## config.mk

```make
export PLATFORM = asap7
export DESIGN_NAME = position_sequencer_flat
export DESIGN_NICKNAME = d
export VERILOG_FILES = /design/src/rtl/position_sequencer_if.sv /design/src/rtl/position_sequencer.sv /design/src/flat_wrapper.sv
export SDC_FILE = /design/constraint.sdc
export NUM_CORES = 1
export LEC_CHECK = 0
export ABC_AREA = 1
export BUFFER_PORTS_ARGS = -buffer_cell BUFx3_ASAP7_75t_R
export CAP_MARGIN = 5
export CORE_MARGIN = 1.5
export CORE_UTILIZATION = 52
export CORNER = BC
export CTS_BUF_LIST = BUFx2_ASAP7_75t_R BUFx4_ASAP7_75t_R BUFx8_ASAP7_75t_R
export CTS_CLUSTER_DIAMETER = 25
export DETAILED_ROUTE_END_ITERATION = 7
export PLACE_DENSITY_LB_ADDON = 0.12
export SKIP_CTS_REPAIR_TIMING = 1
export SYNTH_ARGS = -nofsm -noshare
export SYNTH_HDL_FRONTEND = slang
export SYNTH_SLANG_ARGS = --single-unit
```

## constraint.sdc

```tcl
# times in ps, capacitances in fF
create_clock -name clk -period 1017 [get_ports clk]
set_input_delay 152.55 -clock clk [delete_from_list [all_inputs] [get_ports clk]]
set_output_delay 152.55 -clock clk [all_outputs]
set_load 0.5 [all_outputs]
```

## src/rtl/position_sequencer_if.sv

```systemverilog
// Command and stepper-handshake bundle for position_sequencer.
// The master side issues absolute targets and reports stepper completion;
// the slave side (the sequencer) accepts commands and drives step segments.
interface position_sequencer_if #(
    parameter int POS_BITS   = 16,
    parameter int COUNT_BITS = 8
);
    logic                         cmd_valid;
    logic                         cmd_ready;
    logic signed [POS_BITS-1:0]   target_x;
    logic signed [POS_BITS-1:0]   target_y;
    logic                         trigger;
    logic signed [COUNT_BITS-1:0] num_steps_x;
    logic signed [COUNT_BITS-1:0] num_steps_y;
    logic                         stepper_done;

    modport master (
        output cmd_valid, target_x, target_y, stepper_done,
        input  cmd_ready, trigger, num_steps_x, num_steps_y
    );

    modport slave (
        input  cmd_valid, target_x, target_y, stepper_done,
        output cmd_ready, trigger, num_steps_x, num_steps_y
    );
endinterface

```

## src/rtl/position_sequencer.sv

```systemverilog
// position_sequencer: breaks absolute XY targets into clamped relative step
// segments for a downstream XY stepper controller and tracks the committed
// position. Optional origin-reset feature: define POSITION_SEQUENCER_HOME_EN.
module position_sequencer #(
    parameter int POS_BITS      = 16,
    parameter int COUNT_BITS    = 8,
    parameter int START_TIMEOUT = 4
) (
    input  logic                       clk,
    input  logic                       reset,
    input  logic                       clk_en,
    position_sequencer_if.slave        bus,
    input  logic                       home,
    output logic signed [POS_BITS-1:0] pos_x,
    output logic signed [POS_BITS-1:0] pos_y,
    output logic                       busy
);

    typedef enum logic [2:0] {
        IDLE,
        CALC,
        TRIG,
        WAIT_START,
        WAIT_DONE
    } state_t;

    localparam int TW = $clog2(START_TIMEOUT + 1);
    localparam logic [TW-1:0] TO_LAST = TW'(START_TIMEOUT - 1);
    localparam logic signed [POS_BITS:0] MAX_D = (POS_BITS + 1)'((1 << (COUNT_BITS - 1)) - 1);
    localparam logic signed [POS_BITS:0] MIN_D = -MAX_D;

    state_t                       state;
    state_t                       state_next;
    logic signed [POS_BITS-1:0]   tgt_x;
    logic signed [POS_BITS-1:0]   tgt_y;
    logic signed [POS_BITS:0]     delta_x;
    logic signed [POS_BITS:0]     delta_y;
    logic signed [COUNT_BITS-1:0] seg_x;
    logic signed [COUNT_BITS-1:0] seg_y;
    logic signed [COUNT_BITS-1:0] steps_x;
    logic signed [COUNT_BITS-1:0] steps_y;
    logic [TW-1:0]                wait_cnt;
    logic                         home_req;
    logic                         handshake;
    logic                         commit;

    // Symmetric clamp: the most negative count code is never issued.
    function automatic logic signed [COUNT_BITS-1:0] clamp_step(input logic signed [POS_BITS:0] d);
        if (d > MAX_D)
            clamp_step = MAX_D[COUNT_BITS-1:0];
        else if (d < MIN_D)
            clamp_step = MIN_D[COUNT_BITS-1:0];
        else
            clamp_step = d[COUNT_BITS-1:0];
    endfunction

`ifdef POSITION_SEQUENCER_HOME_EN
    assign home_req = home & clk_en & (state == IDLE);
`else
    logic unused_home;
    assign unused_home = home;
    assign home_req    = 1'b0;
`endif

    // One extra bit so the difference of two extreme positions cannot wrap.
    assign delta_x = {tgt_x[POS_BITS-1], tgt_x} - {pos_x[POS_BITS-1], pos_x};
    assign delta_y = {tgt_y[POS_BITS-1], tgt_y} - {pos_y[POS_BITS-1], pos_y};
    assign seg_x   = clamp_step(delta_x);
    assign seg_y   = clamp_step(delta_y);

    assign handshake = bus.cmd_valid & clk_en & (state == IDLE) & ~home_req;
    assign commit    = clk_en & bus.stepper_done &
                       ((state == WAIT_DONE) | ((state == WAIT_START) & (wait_cnt == TO_LAST)));

    assign bus.cmd_ready   = (state == IDLE) & ~home_req;
    assign bus.trigger     = (state == TRIG);
    assign bus.num_steps_x = steps_x;
    assign bus.num_steps_y = steps_y;
    assign busy            = (state != IDLE);

    // State register; reset aborts any command in flight.
    always_ff @(posedge clk or posedge reset) begin
        if (reset)
            state <= IDLE;
        else
            state <= state_next;
    end

    // Next-state logic, advancing only on enabled ticks.
    always_comb begin
        state_next = state;
        if (clk_en) begin
            case (state)
                IDLE:       if (handshake) state_next = CALC;
                CALC:       state_next = ((delta_x == '0) && (delta_y == '0)) ? IDLE : TRIG;
                TRIG:       state_next = WAIT_START;
                WAIT_START: begin
                    if (!bus.stepper_done)
                        state_next = WAIT_DONE;
                    else if (commit)
                        state_next = CALC;
                end
                WAIT_DONE:  if (commit) state_next = CALC;
                default:    state_next = IDLE;
            endcase
        end
    end

    // Target latch, segment registers, start-timeout counter and position commit.
    always_ff @(posedge clk or posedge reset) begin
        if (reset) begin
            tgt_x    <= '0;
            tgt_y    <= '0;
            steps_x  <= '0;
            steps_y  <= '0;
            pos_x    <= '0;
            pos_y    <= '0;
            wait_cnt <= '0;
        end else if (clk_en) begin
            if (handshake) begin
                tgt_x <= bus.target_x;
                tgt_y <= bus.target_y;
            end
            if (state == CALC) begin
                steps_x <= seg_x;
                steps_y <= seg_y;
            end
            if (state == TRIG)
                wait_cnt <= '0;
            else if ((state == WAIT_START) && (wait_cnt != TO_LAST))
                wait_cnt <= wait_cnt + TW'(1);
            if (home_req) begin
                pos_x <= '0;
                pos_y <= '0;
            end else if (commit) begin
                pos_x <= pos_x + {{(POS_BITS-COUNT_BITS){steps_x[COUNT_BITS-1]}}, steps_x};
                pos_y <= pos_y + {{(POS_BITS-COUNT_BITS){steps_y[COUNT_BITS-1]}}, steps_y};
            end
        end
    end

endmodule
```

## src/flat_wrapper.sv

```systemverilog
// flat-port wrapper written by rule: the top's interface ports become plain ports
module position_sequencer_flat 
#(
    parameter int POS_BITS      = 16,
    parameter int COUNT_BITS    = 8,
    parameter int START_TIMEOUT = 4
)
  (clk, reset, clk_en, home, pos_x, pos_y, busy, bus_cmd_valid, bus_target_x, bus_target_y, bus_stepper_done, bus_cmd_ready, bus_trigger, bus_num_steps_x, bus_num_steps_y);
  position_sequencer_if #(.POS_BITS(POS_BITS), .COUNT_BITS(COUNT_BITS)) bus_i ();
  input  logic clk;
  input  logic reset;
  input  logic clk_en;
  input  logic home;
  output logic signed [POS_BITS-1:0] pos_x;
  output logic signed [POS_BITS-1:0] pos_y;
  output logic busy;
  input wire logic [$bits(bus_i.cmd_valid)-1:0] bus_cmd_valid;
  input wire logic [$bits(bus_i.target_x)-1:0] bus_target_x;
  input wire logic [$bits(bus_i.target_y)-1:0] bus_target_y;
  input wire logic [$bits(bus_i.stepper_done)-1:0] bus_stepper_done;
  output wire logic [$bits(bus_i.cmd_ready)-1:0] bus_cmd_ready;
  output wire logic [$bits(bus_i.trigger)-1:0] bus_trigger;
  output wire logic [$bits(bus_i.num_steps_x)-1:0] bus_num_steps_x;
  output wire logic [$bits(bus_i.num_steps_y)-1:0] bus_num_steps_y;
  assign bus_i.cmd_valid = bus_cmd_valid;
  assign bus_i.target_x = bus_target_x;
  assign bus_i.target_y = bus_target_y;
  assign bus_i.stepper_done = bus_stepper_done;
  assign bus_cmd_ready = bus_i.cmd_ready;
  assign bus_trigger = bus_i.trigger;
  assign bus_num_steps_x = bus_i.num_steps_x;
  assign bus_num_steps_y = bus_i.num_steps_y;
  position_sequencer #(.POS_BITS(POS_BITS), .COUNT_BITS(COUNT_BITS), .START_TIMEOUT(START_TIMEOUT)) u_core (.clk(clk), .reset(reset), .clk_en(clk_en), .bus(bus_i), .home(home), .pos_x(pos_x), .pos_y(pos_y), .busy(busy));
endmodule
```

# Yosys cells after proc, flatten, opt, wreduce, memory -nomap -nowiden
# Cells that the tools add are included.
[op_classes]
n_addsub = 5
multipliers = 0
div_mod_pow = 0
magnitude_cmp = 4
eq_ne = 7
shift = 0
mux = 11
n_bitwise = 6
n_reduce_logical = 12
[ops]
columns = ["cell", "n"]
rows = [
  ["17-bit by 8-bit greater-than comparator with 1-bit output, second input constant", 2],
  ["17-bit zero test", 2],
  ["17-bit by 8-bit less-than comparator with 1-bit output, second input constant", 2],
  ["16-bit by 16-bit subtractor with 17-bit output", 2],
  ["16-bit adder", 2],
  ["8-bit two-way mux", 4],
  ["3-bit two-way mux", 5],
  ["3-bit one-hot mux with 5 select lines", 1],
  ["2-bit AND reduction", 5],
  ["3-bit by 2-bit == test with 1-bit output, second input constant", 3],
  ["1-bit AND", 5],
  ["3-bit by 1-bit adder with 3-bit output, second input constant", 1],
  ["3-bit by 1-bit == test with 1-bit output, second input constant", 1],
  ["3-bit == test, second input constant", 1],
  ["3-bit zero test", 1],
  ["3-bit by 2-bit != test with 1-bit output, second input constant", 1],
  ["3-bit nonzero test", 1],
  ["1-bit logical AND", 2],
  ["2-bit two-way mux", 1],
  ["2-bit != test, second input constant", 1],
  ["2-bit nonzero test", 1],
  ["1-bit bitwise OR", 1],
]
[totals]
reg_bits = 86
latchBits = 0
ramBits = 0
rom_bits = 0
in_bits = 38
output_inout_bits = 51
mem_count = 0

# Logic depth before layout (Yosys ltp)
# Gate-level depths: netlist (run 1).
[logic_depth]
depth_word = 7
ltp_mapped = 17
ltp_nobuf = 17

# Worst setup path before layout (run 1)
# OpenSTA, ideal clock, no wires.
[synth_path]
path_type = "register to register"
start = "register u_core.tgt_x[1]"
end = "register u_core.steps_x[2] (netlist: u_core.bus.num_steps_x[2])"
setup_time_ps = 15.2
arrival_ps = 338.3
setup_slack_ps = 663.5
stages_incl_launch_ff = 17
path_buffers = 0
period_less_slack_ps = 353.5
cell_sequence = "DFFASRHQNx1 -> INVx1 -> NAND2x1 -> NAND2x1 -> OAI21x1 -> NOR2x1 -> OAI21x1 -> NAND2x1 -> AO221x1 -> AO22x1 -> FAx1 -> OR2x2 -> NOR2x1 -> NAND2x1 -> OAI21x1 -> NAND2x1 -> AOI21x1"
[synth_between]
elab_chain_len = 4
elab_cells_between_ends = 5
cone_classes = "add/sub: 1; order compare: 2; mux: 2"
[synth_lines]
columns = ["element", "line", "source"]
rows = [
  ["from (decl)", "position_sequencer.sv:34", "logic signed [POS_BITS-1:0] tgt_x;"],
  ["from (signal assigned)", "position_sequencer.sv:121", "tgt_x <= bus.target_x;"],
  ["16-bit by 16-bit subtractor with 17-bit output (*)", "position_sequencer.sv:66", "assign delta_x = {tgt_x[POS_BITS-1], tgt_x} - {pos_x[POS_BITS-1], pos_x};"],
  ["17-bit by 8-bit less-than comparator with 1-bit output", "position_sequencer.sv:51", "else if (d < MIN_D)"],
  ["8-bit two-way mux", "position_sequencer.sv:51", ""],
  ["8-bit two-way mux (*)", "position_sequencer.sv:49", "if (d > MAX_D)"],
  ["to (signal assigned)", "position_sequencer.sv:125", "steps_x <= seg_x;"],
  ["to (decl)", "position_sequencer.sv:40", "logic signed [COUNT_BITS-1:0] steps_x;"],
]
# Mark *: on every way between the ends. The rest lies on a longest branch, timed or not.
# A chain may end at the register's enable or synchronous reset.

# Worst setup path in the final report (run 1)
[layout_path]
start = "register u_core.pos_x[3]"
end = "register u_core.steps_x[2] (netlist: u_core.bus.num_steps_x[2])"
[layout_between]
elab_chain_len = 4
elab_cells_between_ends = 5
cone_classes = "add/sub: 1; order compare: 2; mux: 2"
[layout_lines]
columns = ["element", "line", "source"]
rows = [
  ["from (decl)", "position_sequencer.sv:14", "output logic signed [POS_BITS-1:0] pos_x,"],
  ["from (signal assigned)", "position_sequencer.sv:136", "pos_x <= pos_x + {{(POS_BITS-COUNT_BITS){steps_x[COUNT_BITS-1]}}, steps_x};"],
  ["16-bit by 16-bit subtractor with 17-bit output (*)", "position_sequencer.sv:66", ""],
  ["17-bit by 8-bit less-than comparator with 1-bit output", "position_sequencer.sv:51", ""],
  ["8-bit two-way mux", "position_sequencer.sv:51", ""],
  ["8-bit two-way mux (*)", "position_sequencer.sv:49", ""],
]
# Marked as above.

==> flow_summary.toml, run 1 <==
[finish]
drive_gt1_share_pct = 25.8
nets = 1267
regArea_um2 = 32.6
final_common_cell = "NAND2x1"
fillers = 1443
multiInputGateArea_um2 = 86.5
final_cell_mix = "155 x NAND2x1, 139 x INVx1, 133 x NOR2x1"
diodes = 0
area_delta_synth_final_pct = 9.74

[clocking]
cts_inserted_buffers = 9
clk_pin_slew_worst_paths_ps = 21
clkLatencyLatePin_ps = 51
cts-root-buf = "BUFx4"
clock-sinks = 86
clock_path_buffers = 2
cts_tree = "built"
cts_max_level = 3

[worst_setup_path]
startpoint_type = "flop"
reg2reg_from = "u_core.pos_x[3]$_DFFE_PP0P_"
crit_path_start = "u_core.pos_x[3]$_DFFE_PP0P_"
crit_required_ps = 1053
worstSetupPathType = "reg2reg"
cp.arrival_ps = 441
worst-path-max-fanout = 7
end_kind = "flop"

[global_route]
grt_pass1_wl_um = 4290
grt_usage_pct = 9.27
grt_pass1_vias = 8360
grt-ovfl-total = 0
grt_max_degree = 49

[route]
dr_wl_m3_um = 1480
top_layer = "M5"
wirelength_um = 2750
drtIter0Drc = 164
dr_wl_m4_um = 162
vias = 9078
ant_nets = 0
drc = 0
m2Wirelength_um = 1040
drtPass1Iterations = 4
vias_per_cell = 6.76
wire_per_inst_um = 2.05

[timing]
fin_ws_ps = 611
tightest_slew_ps = 173
finClkSkew_ps = 4.96
period_minus_slack_ps = 406
clock.fmax_mhz = 2470
maxSlewViolCount = 0
hold_violations = 0
tns_ps = 0
rsz0062_at_grt = "no"
maxSlewHeadroom_pct = 46.0
period_share_pct = 39.9
setup_violations = 0

[yosys]
synth.yosys.seq_area_share_pct = 25.0
synth_area_leaders = "DFFASRHQNx1 25%, NAND2x1 10%, NOR2x1 8.9%"
synth_ff_type = "DFFASRHQNx1"
synth_cells = 1078
synth-seq-cells = 86
avgSynthCellArea_um2 = 0.121
synthArstFlopShare_pct = 100
yosys_warnings = 1
yosysTopAreaCellShare_pct = 25.0
yosysUniqueCellTypes = 38
syn_area_um2 = 131
synth_area_leader_cell = "DFFASRHQNx1"

[place]
io_buffers = 87
gp_congestion = 0.550
place_ws_ps = 579
dp_hpwl_um = 2190

[job]
cap_violations = 0

[floorplanning]
io-pin-count = 89
die_w_um = 18.8
coreArea_um2 = 248
initial_core_util_pct = 52.7
row_count = 58
die-area_um2 = 355
die_y_um = 18.8

[status]
status = "finished, final reports clean"

[min_path]
hold_start = "u_core.wait_cnt[0]$_DFFE_PP0P_"
hp-class = "reg2reg"
-- through the flow --
step                      hold slack (ps)  area [um^2]  util (%)  std cells
after global placement               43.8          142      57.2       1326
after CTS                            44.0          143      57.9       1342
after global routing                 45.6          143      57.9       1342
after detailed placement             44.0          142      57.2       1326
after floorplan                      42.1          134         -       1163
final                                43.9          143      57.9       1342
-- cells in the mapped netlist, types with 5 or more instances --
master,instances
XNOR2x2,33
NAND2x2,9
NAND2x1,155
OA21x2,33
AOI21x1,68
DFFASRHQNx1,86
FAx1,8
BUFx3,11
AO21x1,66
AND3x1,36
NOR2x1,133
OAI21x1,86
BUFx6f,7
NOR3x1,7
INVx2,23
XOR2x2,68
INVx1,140
BUFx2,21
NAND3x1,21
AND2x2,26
OAI22x1,5
-- critical path, stage by stage, from the launching register on --
cell	delay, ps
DFFASRHQNx1	68
XOR2x2	39
NOR2x1	12
NAND2x1	11
NOR2x1	12
OAI21x1	17
NAND2x1	8
AO221x1	21
AO22x1	22
FAx1	75
OR2x2	31
NOR2x1	10
NAND2x1	8
OAI21x1	26
NAND2x1	13
AOI21x1	11
-- final cells by class --
cell class / count / area share [%]
clock inverters: 4 / 0.244
inverters: 165 / 5.33
repair buffers: 89 / 5.43
multi-input cells: 784 / 60.3
well taps: 116 / 2.36
flip-flops and latches: 86 / 22.7
tie cells: 86 / 2.62
clock buffers: 12 / 0.936
-- registers in the layout (all words and copies together), names as in the netlist --
register                flops
u_core.pos_y               16
u_core.bus.num_steps_x      8
u_core.tgt_x               16
u_core.wait_cnt             3
u_core.pos_x               16
u_core.tgt_y               16
u_core.state                3
u_core.bus.num_steps_y      8
-- layer usage --
| metal | up-vias | track usage [%] |
|---|---|---|
| M1 | 3574 | - |
| M2 | 5101 | 20.2 |
| M3 | 332 | 20.7 |
| M4 | 71 | 1.63 |
| M5 | 0 | 2.02 |
| M6 | 0 | 0 |
| M7 | - | 0 |
-- worst paths after layout --
| kind | slack (ps) | end | depth (start not counted) |
|---|---|---|---|
| worst max-delay path | 611 | u_core.bus.num_steps_x[2]$_DFFE_PP0P_ | 15 |
| max in group asynchronous | 785 | u_core.pos_y[11]$_DFFE_PP0P_ | 3 |
| worst max register to register | 611 | u_core.bus.num_steps_x[2]$_DFFE_PP0P_ | 15 |
| worst min register to register | 44 | u_core.wait_cnt[0]$_DFFE_PP0P_ | 1 |
| worst min-delay path | 44 | u_core.wait_cnt[0]$_DFFE_PP0P_ | 1 |
| min in group asynchronous | 131 | u_core.tgt_y[1]$_DFFE_PP0P_ | 2 |
-- cell families after synthesis --
group | count (synthesis) | share of synthesized area [%]
other | 1 | 0.0335
AOI/OAI and AO/OA | 272 | 23.0
adders and majority gates | 12 | 1.65
DFF | 86 | 25.0
xor gates and xnor gates | 104 | 12.8
and+or+nand+nor | 396 | 28.7
buffers and inverters | 207 | 8.80
Power of run 1 is not shown: default switching activity piles up to over one toggle a cycle in this logic, so the estimate is an artifact.
==> run 2, diff against run 1 <==
- ABC_AREA: 1 -> 0
- clock period: 1017 -> 390 ps (I/O delays scaled with it)
==> flow_summary.toml, run 2 <==
[status]
status = "finished, final reports clean"

[clocking]
clkLatencyLatePin_ps = 49
cts_tree = "built"
clk_pin_slew_worst_paths_ps = 22
cts_inserted_buffers = 9
cts_max_level = 3
clock-sinks = 86
cts-root-buf = "BUFx4"
clock_path_buffers = 2

[route]
drtIter0Drc = 243
vias_per_cell = 7.35
vias = 8538
wire_per_inst_um = 2.10
drtPass1Iterations = 4
drc = 0
ant_nets = 0
wirelength_um = 2440

[finish]
fillers = 1260
drive_gt1_share_pct = 44.1
final_common_cell = "BUFx3"
nets = 1095
area_delta_synth_final_pct = 15.7
diodes = 0
final_cell_mix = "144 x BUFx3, 106 x INVx1, 86 x DFFASRHQNx1, 86 x TIEHIx1"

[worst_setup_path]
end_kind = "flop"
worst-path-max-fanout = 6
cp.arrival_ps = 414
startpoint_type = "flop"
crit_required_ps = 425
worstSetupPathType = "reg2reg"

[timing]
rsz0062_at_grt = "no"
hold_violations = 0
period_share_pct = 97.2
period_minus_slack_ps = 379
finClkSkew_ps = 3.96
tightest_slew_ps = 170
maxSlewViolCount = 0
clock.fmax_mhz = 2640
maxSlewHeadroom_pct = 46.8
tns_ps = 0
setup_violations = 0

[yosys]
yosysUniqueCellTypes = 45
yosysTopAreaCellShare_pct = 28.9
synth.yosys.seq_area_share_pct = 28.9
synth_cells = 854
synthSimpleGateAreaFrac_pct = 22.5
synth_area_leader_cell = "DFFASRHQNx1"
yosys_warnings = 1
avgSynthCellArea_um2 = 0.132
syn_area_um2 = 113
synth_ff_type = "DFFASRHQNx1"
synth-seq-cells = 86
synth_comb_area_leader = "compound AO/OA/AOI/OAI gates"
synth_compound_area_share_pct = 24.3
post-synth-top-count-cell = "INVx1"
synth.top_cells.by_count = "107 x INVx1, 86 x DFFASRHQNx1, 79 x NAND2x1, 79 x XNOR2x2, 74 x OA21x2"
synth_adder_area_share_pct = 4.12
synth_area_leaders = "DFFASRHQNx1 29%, XNOR2x2 11%, OA21x2 6.7%"
synthArstFlopShare_pct = 100
synth-xor-area-share_pct = 12.7

[place]
gp_congestion = 0.586
dp_hpwl_um = 1910
io_buffers = 87

[global_route]
grt-ovfl-total = 0
grt_usage_pct = 9.15
grt_max_degree = 49
grt_pass1_vias = 7664
grt_pass1_wl_um = 3850

[job]
cap_violations = 0

[floorplanning]
initial_core_util_pct = 52.7
io-pin-count = 89
die-area_um2 = 314
coreArea_um2 = 214
die_w_um = 17.7
die_y_um = 17.7
row_count = 54

[min_path]
hp-class = "in2reg"
==> run 2: changes by cell type in the layout (fill, tap and decap cells not counted), sizes merged, moves of 36 or more <==
cell / before / now
INV: 169 / 112
OA21: 33 / 74
OR3: 0 / 37
BUF: 101 / 158
XNOR2: 36 / 80
XOR2: 68 / 9
AOI21: 68 / 7
NAND2: 164 / 79
OAI21: 86 / 14
AO21: 66 / 30
NOR2: 137 / 10
==> run 2: logic make-up (layout without fill, tap and decap cells) <==
family	count (synthesis)	in the layout
AOI/OAI and AO/OA	223	223
xor gates and xnor gates	89	89
adders and majority gates	31	31
buffers and inverters	155	270
DFF	86	86
other	1	86
and+or+nand+nor	269	269
==> run 2: path summary, 6_finish.rpt <==
path	end	depth (start not counted)	slack, ps	startpoint
max	u_core.bus.num_steps_y[5]$_DFFE_PP0P_	14	11	u_core.tgt_y[7]$_DFFE_PP0P_
min	u_core.tgt_y[8]$_DFFE_PP0P_	2	20	bus_target_y[8]
max reg2reg	u_core.bus.num_steps_y[5]$_DFFE_PP0P_	14	11	u_core.tgt_y[7]$_DFFE_PP0P_
min reg2reg	u_core.bus.num_steps_x[1]$_DFFE_PP0P_	1	40	u_core.bus.num_steps_x[1]$_DFFE_PP0P_
max in group asynchronous	u_core.pos_y[11]$_DFFE_PP0P_	3	257	reset
min in group asynchronous	u_core.tgt_y[0]$_DFFE_PP0P_	2	45	reset
==> run 2: routing by layer <==
| metal | GRT usage (%) | wire [um] |
|---|---|---|
| M4 | 2.25 | 224 |
| M7 | 0 | 0 |
| M3 | 17.0 | 1110 |
| M5 | 1.43 | 38 |
| M6 | 0 | 0 |
| M2 | 24.1 | 1060 |
==> run 2: cell type report <==
type | instances | area [um^2] | area share, %
flip-flops and latches | 86 | 32.6 | 25.0
tie cells | 86 | 3.76 | 2.88
multi-input cells | 612 | 71.9 | 55.1
clock buffers | 12 | 1.24 | 0.950
repair buffers | 146 | 12.9 | 9.87
inverters | 108 | 4.75 | 3.64
well taps | 108 | 3.15 | 2.41
clock inverters | 4 | 0.262 | 0.201
==> run 2: critical path, cell delays in order, from the launching register on <==
cell,delay (ps)
DFFASRHQNx1,51
XNOR2x2,32
AND2x2,18
AO32x1,27
AOI221x1,18
OAI21x1,12
OR2x2,19
MAJx2,20
MAJx2,21
FAx1,48
INVx1,16
OA211x2,21
OA211x2,20
AO31x2,20
AO22x1,19
==> run 2: through the flow <==
stage	hold WS [ps]	util (%)	setup slack, ps	cell area [um^2]	instances
final	20.2	60.9	10.9	131	1162
after global routing	16.7	60.9	2.78	131	1162
after CTS	18.2	60.8	11.2	130	1160
after detailed placement	39.1	60.1	16.6	129	1144
after global placement	39.1	60.1	18.2	129	1144
after floorplan	37.2	-	11.5	117	939
Power of run 2 is left out for the same reason.
==> run 3, diff against run 2 <==
==> constraint.sdc (replaced) <==
# times in ps, capacitances in fF
create_clock -name clk -period 390 [get_ports clk]
set_input_delay 19.5 -clock clk [delete_from_list [all_inputs] [get_ports clk]]
set_output_delay 19.5 -clock clk [all_outputs]
set_load 0.5 [all_outputs]
==> flow_summary.toml, run 3 (same netlist as run 2, synthesis figures left out) <==
[global_route]
grt_pass1_wl_um = 3860
grt_usage_pct = 9.22
grt_max_degree = 68
grt_pass1_vias = 7556
grt-ovfl-total = 0

[timing]
maxSlewViolCount = 0
period_minus_slack_ps = 377
maxSlewHeadroom_pct = 41.0
setup_violations = 0
hold_violations = 0
rsz0062_at_grt = "no"
clock.fmax_mhz = 2650
tns_ps = 0
finClkSkew_ps = 4.06
fin_ws_ps = 12.9
tightest_slew_ps = 189
period_share_pct = 96.7

[floorplanning]
coreArea_um2 = 214
die-area_um2 = 314
die_w_um = 17.7
die_y_um = 17.7
initial_core_util_pct = 52.7
io-pin-count = 89
row_count = 54

[clocking]
cts_tree = "built"
clock_path_buffers = 2
clkLatencyLatePin_ps = 50
cts_max_level = 3
clock-sinks = 86
cts-root-buf = "BUFx4"
cts_inserted_buffers = 9
clk_pin_slew_worst_paths_ps = 22

[route]
drc = 0
drtIter0Drc = 309
drtPass1Iterations = 4
ant_nets = 0
wirelength_um = 2480
vias = 8853
dr_wl_m3_um = 1130
vias_per_cell = 7.18
dr_wl_m4_um = 231
wire_per_inst_um = 2.01
top_layer = "M6"
m2Wirelength_um = 1050

[finish]
final_common_cell = "BUFx3"
regArea_um2 = 32.6
diodes = 0
nets = 1166
final_cell_mix = "145 x BUFx3, 105 x INVx1, 86 x DFFASRHQNx1, 86 x TIEHIx1"
fin_util_pct = 63.4
multiInputGateArea_um2 = 71.9
area_delta_synth_final_pct = 20.3
drive_gt1_share_pct = 47.7
fillers = 1219

[min_path]
worstHoldEndpoint = "u_core.tgt_x[4]$_DFFE_PP0P_"
hold_start = "bus_target_x[4]"
holdPathStages = 4
hp-class = "in2reg"

[worst_setup_path]
worstSetupPathType = "reg2reg"
r2r_cells = 14
reg2reg_from = "u_core.tgt_y[7]$_DFFE_PP0P_"
worst-path-max-fanout = 6
end_kind = "flop"
r2r-end = "u_core.bus.num_steps_y[3]$_DFFE_PP0P_"
cp.arrival_ps = 412
startpoint_type = "flop"
r2r_slack_ps = 13
crit_required_ps = 425

[status]
status = "finished, final reports clean"

[place]
io_buffers = 87
dp_hpwl_um = 1910
gp_congestion = 0.581
place_ws_ps = 11.5

[job]
cap_violations = 0
-- run 3: worst max path at each step --
stage | start | to | slack [ps] | cells after the start
floorplan | u_core.pos_x[4]$_DFFE_PP0P_ | u_core.bus.num_steps_x[1]$_DFFE_PP0P_ | 11 | 15
global placement | u_core.pos_x[10]$_DFFE_PP0P_ | u_core.bus.num_steps_x[1]$_DFFE_PP0P_ | 14 | 15
detailed placement | u_core.pos_x[10]$_DFFE_PP0P_ | u_core.bus.num_steps_x[1]$_DFFE_PP0P_ | 11 | 15
CTS | u_core.pos_x[10]$_DFFE_PP0P_ | u_core.bus.num_steps_x[1]$_DFFE_PP0P_ | 6 | 15
global route | u_core.tgt_y[7]$_DFFE_PP0P_ | u_core.bus.num_steps_y[3]$_DFFE_PP0P_ | 2 | 14
finish | u_core.tgt_y[7]$_DFFE_PP0P_ | u_core.bus.num_steps_y[3]$_DFFE_PP0P_ | 13 | 14
-- run 3: metrics by stage --
stage / hold WS [ps] / cells / cell area [um^2]
4_1_cts: -22.7 / 1159 / 130
2_1_floorplan: 24.4 / 939 / 117
3_3_place_gp: 30.7 / 1143 / 129
5_1_grt: 2.24 / 1233 / 136
3_5_place_dp: 31.4 / 1143 / 129
6_report: 3.98 / 1233 / 136
-- run 3: cell type report --
type                       instances  area share, %
clock buffer                      13          0.967
tie                               86           2.77
sequential                        86           24.0
clock inverter                     3          0.172
inverter                         108           3.51
tap                              108           2.32
multi-input combinational        612           53.0
timing repair buffer             217           13.3
-- run 3: routing by layer --
layer,global-route usage (%),vias to the layer above
M1,-,3390
M2,24.1,4937
M3,16.7,459
M4,2.48,63
M5,2.01,4
M6,0,0
M7,0,-
-- run 3: critical path, stage by stage (launching register included) --
cell,delay (ps)
DFFASRHQNx1,51
XNOR2x2,32
AND2x2,18
AO32x1,26
AOI221x1,18
OAI21x1,12
OR2x2,19
MAJx2,20
MAJx2,21
FAx1,46
INVx1,16
OA211x2,21
OA211x2,20
AO31x2,21
AO22x1,19
Power of run 3 is left out for the same reason.
